Note: the PDK is modified. The flow below ran on IHP SG13G2 with a modified .lib file, in which the cells' delays, pin capacitances and power were randomly rescaled. The results are therefore not those of the original IHP SG13G2. The other PDK files (.lef, .gds, wire RC) are unchanged.

**src/rtl/boot_mem_responder.sv**
```systemverilog
// Memory-side responder for the 8-bit CPU bus.
// Owns a 2^AW x DW single-port RAM with a one-cycle registered read. After reset it holds the
// CPU while a host streams a program image into RAM from address 0, then releases the CPU.
module boot_mem_responder #(
  parameter int unsigned AW = 8,
  parameter int unsigned DW = 8
) (
  input  logic          i_clk,
  input  logic          i_rst_n,
  // CPU side
  input  logic          i_csel,
  input  logic          i_read_enable,
  input  logic [AW-1:0] i_addr,
  input  logic [DW-1:0] i_write_data,
  output logic [DW-1:0] o_dataout,
  // Program-load side
  input  logic          i_load_valid,
  input  logic [DW-1:0] i_load_data,
  input  logic          i_load_last,
  output logic          o_load_ready,
  input  logic          i_load_req,
  output logic          o_cpu_hold,
  output logic [AW-1:0] o_load_ptr,
  output logic          o_access_err
);

  typedef enum logic {StLoad, StRun} state_e;

  state_e        r_state;
  logic [AW-1:0] r_load_ptr;
  logic [DW-1:0] r_dataout;
  logic          r_access_err;
  logic [DW-1:0] r_mem [0:(1<<AW)-1];

  logic w_in_load;
  logic w_load_fire;
  logic w_cpu_wr;
  logic w_cpu_rd;
  logic w_ptr_at_end;

  assign w_in_load    = (r_state == StLoad);
  assign w_load_fire  = w_in_load && i_load_valid;
  assign w_cpu_wr     = !w_in_load && i_csel && !i_read_enable;
  assign w_cpu_rd     = !w_in_load && i_csel && i_read_enable;
  assign w_ptr_at_end = (r_load_ptr == {AW{1'b1}});

  // RAM write port: loader owns it in LOAD, CPU in RUN. Contents are never reset.
  always_ff @(posedge i_clk) begin
    if (w_load_fire) begin
      r_mem[r_load_ptr] <= i_load_data;
    end else if (w_cpu_wr) begin
      r_mem[i_addr] <= i_write_data;
    end
  end

  // LOAD/RUN control, load pointer, registered read data and sticky access error.
  always_ff @(posedge i_clk or negedge i_rst_n) begin
    if (!i_rst_n) begin
      r_state      <= StLoad;
      r_load_ptr   <= '0;
      r_dataout    <= '0;
      r_access_err <= 1'b0;
    end else begin
      unique case (r_state)
        StLoad: begin
          // CPU accesses are dropped while loading, but flagged.
          if (i_csel) begin
            r_access_err <= 1'b1;
          end
          if (w_load_fire) begin
            r_load_ptr <= r_load_ptr + AW'(1);
            // Leave on an explicit last byte or once the whole RAM is filled.
            if (i_load_last || w_ptr_at_end) begin
              r_state <= StRun;
            end
          end
        end
        StRun: begin
          if (w_cpu_rd) begin
            r_dataout <= r_mem[i_addr];
          end
          // A CPU access in the same cycle still completes above.
          if (i_load_req) begin
            r_state    <= StLoad;
            r_load_ptr <= '0;
          end
        end
        default: r_state <= StLoad;
      endcase
    end
  end

  assign o_load_ready = w_in_load;
  assign o_cpu_hold   = w_in_load;
  assign o_load_ptr   = r_load_ptr;
  assign o_dataout    = r_dataout;
  assign o_access_err = r_access_err;

endmodule

```
**config.mk**
```make
export PLATFORM = ihp-sg13g2
export DESIGN_NAME = boot_mem_responder
export DESIGN_NICKNAME = d
export VERILOG_FILES = /design/src/rtl/boot_mem_responder.sv
export SDC_FILE = /design/constraint.sdc
export NUM_CORES = 2
export LEC_CHECK = 0
export ABC_AREA = 1
export BUFFER_PORTS_ARGS = -buffer_cell sg13g2_buf_2
export CORE_MARGIN = 18
export CORE_UTILIZATION = 60
export CTS_CLUSTER_SIZE = 4
export DETAILED_ROUTE_END_ITERATION = 16
export HOLD_SLACK_MARGIN = 0.15
export LIB_FILES = /design/modified/sg13g2_stdcell_typ_1p20V_25C.lib
export PLACE_DENSITY = 0.87
export SKIP_CTS_REPAIR_TIMING = 1
export SLEW_MARGIN = 40
export SYNTH_ARGS = -nofsm -noshare
export SYNTH_HDL_FRONTEND = slang
export SYNTH_SLANG_ARGS = --single-unit
```
**constraint.sdc**
```tcl
create_clock -name i_clk -period 2.45 [get_ports i_clk]
set_input_delay 0.1225 -clock i_clk [delete_from_list [all_inputs] [get_ports i_clk]]
set_output_delay 0.1225 -clock i_clk [all_outputs]
set_load 0.03 [all_outputs]
```
**ihp-sg13g2_excerpts/config.mk**
```make
# Excerpt of ihp-sg13g2/config.mk
# A value set with ?= is a default, which the design's own settings replace.
export DONT_USE_CELLS += \
sg13g2_lgcp_1 \
sg13g2_sighold \
sg13g2_slgcp_1 \
sg13g2_dfrbp_2
export IO_PLACER_V ?= Metal2
export IO_PLACER_H ?= Metal3
export CORE_MARGIN ?= 17.5
export PLACE_DENSITY ?= 0.65
export MIN_ROUTING_LAYER    ?= Metal2
export MAX_ROUTING_LAYER    ?= Metal5
```
**ihp-sg13g2_excerpts/tech.lef**
```lef
# Excerpt of ihp-sg13g2/lef/sg13g2_tech.lef
LAYER Metal2
  TYPE ROUTING ;
  DIRECTION VERTICAL ;
  PITCH 0.48 ;
  WIDTH 0.20 ;
END Metal2
LAYER Metal3
  TYPE ROUTING ;
  DIRECTION HORIZONTAL ;
  PITCH 0.42 ;
  WIDTH 0.20 ;
END Metal3
LAYER Metal4
  TYPE ROUTING ;
  DIRECTION VERTICAL ;
  PITCH 0.48 ;
  WIDTH 0.20 ;
END Metal4
LAYER Metal5
  TYPE ROUTING ;
  DIRECTION HORIZONTAL ;
  PITCH 0.42 ;
  WIDTH 0.20 ;
END Metal5
# Excerpt of ihp-sg13g2/lef/sg13g2_stdcell.lef
SITE CoreSite
  CLASS CORE ;
  SIZE 0.48 BY 3.78 ;
END CoreSite
```
**ihp-sg13g2_excerpts/setRC.tcl**
```tcl
# Excerpt of ihp-sg13g2/setRC.tcl
# Resistance in kohm and capacitance in pF, per um of wire. Final timing uses extracted values instead.
set_layer_rc -layer Metal2 -resistance 2.53519E-03 -capacitance 1.69121E-04
set_layer_rc -layer Metal3 -resistance 1.54329E-03 -capacitance 1.82832E-04
set_layer_rc -layer Metal4 -resistance 6.31424E-04 -capacitance 1.66454E-04
set_layer_rc -layer Metal5 -resistance 6.84051E-04 -capacitance 8.57431E-05
set_wire_rc -signal -resistance 2.07259E-03 -capacitance 1.73072E-04
set_wire_rc -clock -resistance 2.48603E-03 -capacitance 1.44812E-04
```
**ihp-sg13g2_excerpts/modified/cells.lib**
```liberty
/* Modified .lib (not the original IHP SG13G2 values) */
/* An excerpt, not the whole library; the values are the modified ones that the flow read. It holds,
   for a selection of cell families, the type with the most instances after synthesis. Some cells of
   the worst setup path after synthesis are included. Delay tables are given for some arcs of that
   path, cut to the rows and columns near its slews and loads. Where several tables fit an arc's
   edges, the slowest sets its delay; tables that set no delay on this path are left out. Further
   tables are examples, with their first few index points only. Other cells, attributes and tables
   are omitted. */
/* /design/modified/sg13g2_stdcell_typ_1p20V_25C.lib (modified) */
library (sg13g2_stdcell_typ_1p20V_25C) {
  delay_model : table_lookup;
  capacitive_load_unit (1,pf);
  leakage_power_unit : "1pW";
  time_unit : "1ns";
  voltage_unit : "1V";
  nom_voltage : 1.2;
  power_lut_template (POWER_7x7ds1) {
    variable_1 : input_transition_time;
    variable_2 : total_output_net_capacitance;
  }
  lu_table_template (TIMING_DELAY_7x7ds1) {
    variable_1 : input_net_transition;
    variable_2 : total_output_net_capacitance;
  }
  power_lut_template (passive_POWER_7x1ds1) {
    variable_1 : input_transition_time;
  }
  cell (sg13g2_a21oi_1) {
    area : 9.072;
    cell_leakage_power : 73.2653;
    pin (Y) {
      direction : "output";
      function : "!((A1*A2)+B1)";
      max_capacitance : 0.3;
    }
    pin (A1) {
      direction : "input";
      capacitance : 0.0036167;
    }
    pin (A2) {
      direction : "input";
      capacitance : 0.00365939;
    }
    pin (B1) {
      direction : "input";
      capacitance : 0.00345395;
    }
  }
  cell (sg13g2_a21oi_2) {
    area : 14.5152;
    pin (Y) {
      direction : "output";
      function : "!((A1*A2)+B1)";
      max_capacitance : 0.6;
      timing () {
        related_pin : "B1";
        timing_sense : negative_unate;
        timing_type : combinational;
        when : "(A1 * !A2)";
        cell_rise (TIMING_DELAY_7x7ds1) {
          index_1 ("0.0186, 0.0966");
          index_2 ("0.001, 0.0468");
          values ( \
            "0.0401992, 0.177198", \
            "0.0660543, 0.212434" \
          );
        }
      }
    }
    pin (A1) {
      direction : "input";
      capacitance : 0.00697565;
    }
    pin (A2) {
      direction : "input";
      capacitance : 0.00729634;
    }
    pin (B1) {
      direction : "input";
      capacitance : 0.00676813;
    }
  }
  cell (sg13g2_buf_1) {
    area : 7.2576;
    cell_leakage_power : 103.698;
    pin (X) {
      direction : "output";
      function : "A";
      max_capacitance : 0.3;
    }
    pin (A) {
      direction : "input";
      capacitance : 0.0028066;
    }
  }
  cell (sg13g2_buf_8) {
    area : 23.5872;
    pin (X) {
      direction : "output";
      function : "A";
      max_capacitance : 2.4;
      timing () {
        related_pin : "A";
        timing_sense : positive_unate;
        timing_type : combinational;
        cell_fall (TIMING_DELAY_7x7ds1) {
          index_1 ("0.0186, 0.0966");
          index_2 ("0.001, 0.1872");
          values ( \
            "0.0334116, 0.0681495", \
            "0.0531049, 0.088484" \
          );
        }
      }
    }
    pin (A) {
      direction : "input";
      capacitance : 0.0106216;
    }
  }
  cell (sg13g2_dfrbpq_1) {
    area : 48.9888;
    cell_leakage_power : 321.625;
    pin (Q) {
      direction : "output";
      function : "IQ";
      max_capacitance : 0.3;
      timing () {
        related_pin : "CLK";
        timing_sense : non_unate;
        timing_type : rising_edge;
        cell_rise (TIMING_DELAY_7x7ds1) {
          index_1 ("0.0186, 0.0966");
          index_2 ("0.001, 0.0234");
          values ( \
            "0.0875347, 0.124071", \
            "0.108574, 0.145433" \
          );
        }
      }
    }
    pin (CLK) {
      direction : "input";
      capacitance : 0.00243732;
      internal_power () {
        rise_power (passive_POWER_7x1ds1) {
          index_1 ("0.0186, 0.0966");
          values ( \
            "0.0162388, 0.0156709" \
          );
        }
      }
    }
    pin (D) {
      direction : "input";
      capacitance : 0.00124927;
    }
    pin (RESET_B) {
      direction : "input";
      capacitance : 0.00447626;
    }
    ff (IQ,IQN) {
      clear : "RESET_B'";
      clocked_on : "CLK";
      next_state : "D";
    }
  }
  cell (sg13g2_inv_1) {
    area : 5.4432;
    cell_leakage_power : 45.9923;
    pin (Y) {
      direction : "output";
      function : "!(A)";
      max_capacitance : 0.3;
    }
    pin (A) {
      direction : "input";
      capacitance : 0.00246601;
    }
  }
  cell (sg13g2_inv_2) {
    area : 7.2576;
    pin (Y) {
      direction : "output";
      function : "!(A)";
      max_capacitance : 0.6;
      timing () {
        related_pin : "A";
        timing_sense : negative_unate;
        timing_type : combinational;
        cell_fall (TIMING_DELAY_7x7ds1) {
          index_1 ("0.0186, 0.0966, 0.174, 0.3294");
          index_2 ("0.001, 0.0468, 0.078");
          values ( \
            "0.0150534, 0.0623502, 0.0923557", \
            "0.0297697, 0.102007, 0.134885", \
            "0.0373771, 0.131535, 0.170182", \
            "0.0469215, 0.175632, 0.225341" \
          );
        }
      }
    }
    pin (A) {
      direction : "input";
      capacitance : 0.0048804;
    }
  }
  cell (sg13g2_nand2_1) {
    area : 7.2576;
    cell_leakage_power : 66.6214;
    pin (Y) {
      direction : "output";
      function : "!(A*B)";
      max_capacitance : 0.3;
      internal_power () {
        related_pin : "B";
        rise_power (POWER_7x7ds1) {
          index_1 ("0.0186, 0.0966, 0.174");
          index_2 ("0.001, 0.0234");
          values ( \
            "0.00212915, 0.00229019", \
            "0.00196264, 0.0021416", \
            "0.00208962, 0.00207429" \
          );
        }
      }
    }
    pin (A) {
      direction : "input";
      capacitance : 0.00274163;
    }
    pin (B) {
      direction : "input";
      capacitance : 0.00282921;
    }
  }
  cell (sg13g2_nand3_1) {
    area : 9.072;
    pin (Y) {
      direction : "output";
      function : "!(A*B*C)";
      max_capacitance : 0.3;
      timing () {
        related_pin : "A";
        timing_sense : negative_unate;
        timing_type : combinational;
        cell_fall (TIMING_DELAY_7x7ds1) {
          index_1 ("0.0186, 0.0966, 0.174");
          index_2 ("0.001, 0.0234, 0.039");
          values ( \
            "0.0307507, 0.12617, 0.191314", \
            "0.0485944, 0.151957, 0.217472", \
            "0.0599432, 0.17663, 0.243442" \
          );
        }
      }
    }
    pin (A) {
      direction : "input";
      capacitance : 0.00273578;
    }
    pin (B) {
      direction : "input";
      capacitance : 0.00285902;
    }
    pin (C) {
      direction : "input";
      capacitance : 0.00283021;
    }
  }
  cell (sg13g2_nor2_1) {
    area : 7.2576;
    cell_leakage_power : 49.7541;
    pin (Y) {
      direction : "output";
      function : "!(A+B)";
      max_capacitance : 0.3;
    }
    pin (A) {
      direction : "input";
      capacitance : 0.00291905;
    }
    pin (B) {
      direction : "input";
      capacitance : 0.0028023;
    }
  }
  cell (sg13g2_nor2_2) {
    area : 10.8864;
    pin (Y) {
      direction : "output";
      function : "!(A+B)";
      max_capacitance : 0.3;
      timing () {
        related_pin : "B";
        timing_sense : negative_unate;
        timing_type : combinational;
        cell_rise (TIMING_DELAY_7x7ds1) {
          index_1 ("0.0186, 0.0966, 0.174");
          index_2 ("0.001, 0.0234");
          values ( \
            "0.0254699, 0.0814401", \
            "0.0422996, 0.109258", \
            "0.0509597, 0.132523" \
          );
        }
      }
    }
    pin (A) {
      direction : "input";
      capacitance : 0.00557119;
    }
    pin (B) {
      direction : "input";
      capacitance : 0.00538015;
    }
  }
  cell (sg13g2_o21ai_1) {
    area : 9.072;
    cell_leakage_power : 64.5864;
    pin (Y) {
      direction : "output";
      function : "!((A1+A2)*B1)";
      max_capacitance : 0.3;
      timing () {
        related_pin : "A2";
        timing_sense : negative_unate;
        timing_type : combinational;
        cell_rise (TIMING_DELAY_7x7ds1) {
          index_1 ("0.0186, 0.0966, 0.174");
          index_2 ("0.001, 0.0234, 0.039");
          values ( \
            "0.0497112, 0.183909, 0.275176", \
            "0.0747128, 0.214193, 0.305759", \
            "0.0922607, 0.243776, 0.335713" \
          );
        }
      }
      internal_power () {
        related_pin : "B1";
        rise_power (POWER_7x7ds1) {
          index_1 ("0.0186, 0.0966");
          index_2 ("0.001, 0.0234");
          values ( \
            "0.00158805, 0.00206962", \
            "0.00144423, 0.0018483" \
          );
        }
      }
    }
    pin (A1) {
      direction : "input";
      capacitance : 0.00370871;
    }
    pin (A2) {
      direction : "input";
      capacitance : 0.00367466;
    }
    pin (B1) {
      direction : "input";
      capacitance : 0.00353059;
    }
  }
  cell (sg13g2_tiehi) {
    area : 7.2576;
    cell_leakage_power : 40.6463;
    pin (L_HI) {
      direction : "output";
      function : "1";
    }
  }
  cell (sg13g2_xnor2_1) {
    area : 14.5152;
    cell_leakage_power : 105.174;
    pin (Y) {
      direction : "output";
      function : "!(A^B)";
      max_capacitance : 0.3;
      timing () {
        related_pin : "A";
        timing_sense : non_unate;
        timing_type : combinational;
        cell_rise (TIMING_DELAY_7x7ds1) {
          index_1 ("0.0186, 0.0966");
          index_2 ("0.001, 0.0234, 0.039");
          values ( \
            "0.0310058, 0.106257, 0.157518", \
            "0.0467045, 0.124592, 0.176061" \
          );
        }
      }
    }
    pin (A) {
      direction : "input";
      capacitance : 0.00601532;
    }
    pin (B) {
      direction : "input";
      capacitance : 0.00544449;
    }
  }
}
```
The following results are with the modified .lib, not the original.
Cells and area after synthesis, for the excerpt's cell types
Instances and area: nand2_1 (number 3938, area 28580.4 um^2); o21ai_1 (number 2068, area 18760.9 um^2); dfrbpq_1 (number 2066, area 101210.9 um^2); nand3_1 (number 1854, area 16819.5 um^2); buf_1 (number 393, area 2852.2 um^2); buf_8 (number 232, area 5472.2 um^2); inv_1 (number 37, area 201.4 um^2); nor2_1 (number 32, area 232.2 um^2); nor2_2 (number 17, area 185.1 um^2); inv_2 (number 6, area 43.5 um^2); a21oi_1 (number 5, area 45.4 um^2); a21oi_2 (number 2, area 29.0 um^2); xnor2_1 (number 1, area 14.5 um^2); tiehi (number 1, area 7.3 um^2); types not in the excerpt (13) (number 1502, area 18617.6 um^2); total (number 12154, area 193072.1 um^2).

Cell delays on the worst setup path before layout
No wires, ideal clock.

Path type: input -> register. Input arrival: 0.1225 ns.

Arc by arc: inv_4 (timing arc A -> Y, edges fall -> rise, slew at the input 0.0000 ns, fanout 2, load capacitance 0.0056 pF, arc delay 0.0142 ns, output arrival 0.1367 ns); nand3_1 (timing arc A -> Y, edges rise -> fall, slew at the input 0.0089 ns, fanout 1, load capacitance 0.0044 pF, arc delay 0.0428 ns, output arrival 0.1796 ns); buf_4 (timing arc A -> X, edges fall -> fall, slew at the input 0.0433 ns, fanout 7, load capacitance 0.0291 pF, arc delay 0.0498 ns, output arrival 0.2293 ns); o21ai_1 (timing arc A2 -> Y, edges fall -> rise, slew at the input 0.0199 ns, fanout 2, load capacitance 0.0119 pF, arc delay 0.1155 ns, output arrival 0.3448 ns); inv_2 (timing arc A -> Y, edges rise -> fall, slew at the input 0.1290 ns, fanout 1, load capacitance 0.0066 pF, arc delay 0.0429 ns, output arrival 0.3877 ns); a21oi_2 (timing arc B1 -> Y, edges fall -> rise, slew at the input 0.0299 ns, fanout 2, load capacitance 0.0108 pF, arc delay 0.0735 ns, output arrival 0.4613 ns); nand2_2 (timing arc A -> Y, edges rise -> fall, slew at the input 0.0718 ns, fanout 4, load capacitance 0.0210 pF, arc delay 0.0644 ns, output arrival 0.5257 ns); nor2_2 (timing arc B -> Y, edges fall -> rise, slew at the input 0.0562 ns, fanout 1, load capacitance 0.0108 pF, arc delay 0.0604 ns, output arrival 0.5861 ns); buf_8 (timing arc A -> X, edges rise -> rise, slew at the input 0.0560 ns, fanout 7, load capacitance 0.0382 pF, arc delay 0.0470 ns, output arrival 0.6331 ns); buf_16 (timing arc A -> X, edges rise -> rise, slew at the input 0.0180 ns, fanout 10, load capacitance 0.0540 pF, arc delay 0.0351 ns, output arrival 0.6681 ns); nand2_2 (timing arc A -> Y, edges rise -> fall, slew at the input 0.0145 ns, fanout 1, load capacitance 0.0104 pF, arc delay 0.0330 ns, output arrival 0.7012 ns); buf_8 (timing arc A -> X, edges fall -> fall, slew at the input 0.0316 ns, fanout 7, load capacitance 0.0370 pF, arc delay 0.0434 ns, output arrival 0.7446 ns); buf_16 (timing arc A -> X, edges fall -> fall, slew at the input 0.0158 ns, fanout 10, load capacitance 0.0332 pF, arc delay 0.0358 ns, output arrival 0.7804 ns); o21ai_1 (timing arc A2 -> Y, edges fall -> rise, slew at the input 0.0117 ns, fanout 1, load capacitance 0.0012 pF, arc delay 0.0489 ns, output arrival 0.8293 ns).

Arrival time: 0.8293 ns. Data required time: 2.3806 ns. Slack: 1.5513 ns.

The following results are with the modified .lib, not the original.
==> summary.md <==
| Metric | Value |
|---|---|
| Multi-input logic area | `0.0724 sq mm` |
| Syn. warnings | `1` |
| Period utilization | `77.8%` |
| Largest family of logic cells by synthesized area | `simple AND/OR/NAND/NOR gates` |
| Via/cell ratio | `6.89` |
| WP data required | `2.63 ns` |
| Number of synthesized register bits | `2066` |
| Worst-path maximum fanout | `8` |
| DRT iter0 DRCs | `12300` |
| Worst VDD drop | `22.2 mV` |
| Avg Inst Size Synth | `15.9 sq um` |
| DRC violation count after routing | `0` |
| N_taps | `0` |
| Max-fanout violation count | `2` |
| Max Cap Viol | `0` |
| CTS tree | `built` |
| Final hold violation count | `0` |
| CP Launch Type | `register` |
| XOR/XNOR Fraction of Synth Area | `0.00752%` |
| Commonest non-fill, non-tap cell in the layout | `nand2_1` |
| Vias in the first global route | `98100` |
| Final total negative setup slack | `0 ns` |
| Vias | `106000` |
| Share of layout cells above drive strength 1 | `6.21%` |
| Routed Antenna Nets | `0` |
| Clock Latency Late Sink | `0.27 ns` |
| P&R area growth vs syn | `20.9%` |
| Hold Path Class | `reg -> reg` |
| I/O Pins | `50` |
| Compound-cell area share of the yosys netlist | `9.78%` |
| Gp weighted congestion | `0.493` |
| Initial antenna violation count | `1` |
| Clock skew | `0.0177 ns` |
| Post-Syn Instances | `12200` |
| Simple-Gate Fraction of Synth Area | `27.7%` |
| Port Buffer Count | `49` |
| CTS max path bufs | `4` |
| Root buf cell | `buf_16` |
| Highest routed layer | `Metal5` |
| Routed length on Metal2 | `231000 microns` |
| Relative slew margins | `71.6%` |
| Area after DPL | `0.201 sq mm` |
| Power Dens Cells | `604 mW/mm^2` |
| Final std cells w/o fill | `15300` |
| FP Rows | `149` |
| First-pass GRT wire length | `771000 microns` |
| Slew @ Worst Pin | `0.712 ns` |
| WL Metal3 | `207000 microns` |
| Routed WL per cell | `34.2 microns` |
| Max H-tree Level | `7` |
| Fillers | `11500` |
| Cells after DPL | `14600` |
| Clock-pin slew of the registers on the worst-case setup and hold paths | `0.01 ns` |
| Hpwl dp | `310000 microns` |
| All-layer global routing usage | `17.8%` |
| Crit Path Class | `reg -> reg` |
| Data arrival, critical path | `2.09 ns` |
| Mux cell area share after synthesis | `0%` |
| Most frequent cells in the layout | `nand2_1 (3938), o21ai_1 (2068), dfrbpq_1 (2066)` |
| Yosys cell types | `27` |
| Mapped cell area | `0.193 sq mm` |
| Largest net degree at the start of global routing | `17` |
| NumNets Final | `15300` |
| RSZ-0062 raised after global routing | `no` |
| Worst Setup End Kind | `register` |
| R2r setup slk | `0.54 ns` |
| Pre-Repair DR Iteration Count | `6` |
| Final instance area | `0.233 sq mm` |
| CTS Sinks | `2066` |
| Die width | `603 microns` |
| Final Max Slew Viols | `0` |
| Setup-failing EPs final | `0` |
| Fmax | `525 MHz` |
| Drt total wl | `524000 microns` |
| Leak Pwr | `5470 nW` |
| Register area share after synthesis | `52.4%` |
| Failing checks | `max-fanout violations` |
| Initial cell density of the core | `60.5%` |
| GRT overflow | `0` |
| Length of routed Metal4 wiring | `81600 microns` |
| Sequential Area | `0.101 sq mm` |
| Core Footprint | `0.319 sq mm` |
| Chip Height | `603 microns` |
| Min Tclk post-route | `1.91 ns` |
| Die ar. | `0.364 sq mm` |
| CTS buffer count | `662` |
| Outcome | `finished with violations` |
critical path: stages (launching register included):
cell and delay (ns):
dfrbpq_1 0.11, nand3_1 0.15, buf_1 0.14, buf_1 0.10
nand2_1 0.04, o21ai_1 0.11, inv_1 0.09, nand2_2 0.07
nor2_1 0.36, buf_1 0.19, nand2_1 0.16, buf_1 0.09
buf_1 0.09, o21ai_1 0.12
state kept, by name, summed over array words and instances (netlist names):
signal and count:
o_load_ptr 8, r_mem 2048, r_state 1, o_access_err 1, o_dataout 8
cells in the mapped netlist, drive strengths merged:
cell type     n  share of area, %
a21oi         7             0.039
buf        1293               9.9
nor2         49              0.22
nand2      4036                15
xnor2         1            0.0075
tiehi         1            0.0038
nand3      1854               8.7
nand3b        5             0.033
a21o          3             0.020
nor4          1            0.0056
a221oi        1            0.0075
nor3          6             0.028
o21ai      2068               9.7
nor2b         2             0.011
dfrbpq     2066                52
nand2b      717               3.4
inv          44              0.13
per-layer routing:
metal	track usage, %	vias to the layer above
Metal4	4.36	452
Metal5	0.283	-
Metal1	-	45900
Metal3	25.5	10300
Metal2	43.1	48900
stage by stage:
stage	power (mW)	setup slack [ns]	utilization, %	hold WS (ns)
2_1_floorplan	78.9	1.55	-	0.157
3_3_place_gp	81.0	0.678	63.1	0.162
3_5_place_dp	81.3	0.664	63.1	0.165
4_1_cts	140	0.544	73.0	-0.219
5_1_grt	143	0.424	73.1	0.157
6_report	141	0.544	73.1	0.166
final timing paths:
path	endpoint	cells after the start	from
max in group asynchronous	o_load_ptr[0]$_DFFE_PN0P_	4	i_rst_n
max reg2reg	r_mem[133][3]$_DFFE_PP_	13	r_state$_DFF_PN0_
min in group asynchronous	o_dataout[5]$_DFFE_PN0P_	3	i_rst_n
max	r_mem[133][3]$_DFFE_PP_	13	r_state$_DFF_PN0_
min	r_mem[72][4]$_DFFE_PP_	2	r_mem[72][4]$_DFFE_PP_
min reg2reg	r_mem[72][4]$_DFFE_PP_	2	r_mem[72][4]$_DFFE_PP_
final cells by class:
class,count,share of cell area [%]
flip-flops and latches,2066,43.4
multi-input cells,8750,31.0
clock buffers,697,13.5
tie cells,2048,6.37
repair buffers,1717,5.58
inverters,44,0.110
diodes,4,0.00933
clock inverters,1,0.00311
power by group:
part	total [mW]	internal, mW	switching (mW)
Sequential	74.4	73.2	1.15
Clock	58.8	42.2	16.6
Combinational	7.80	2.40	5.40
Total	141	118	23.2
kinds of logic after synthesis:
kind of cell | count (synthesis)
and+or+nand+nor | 6670
buffers and inverters | 1337
AOI/OAI and AO/OA | 2079
DFF | 2066
xor gates and xnor gates | 1
other | 1
Power figures use the tool's default switching activity.
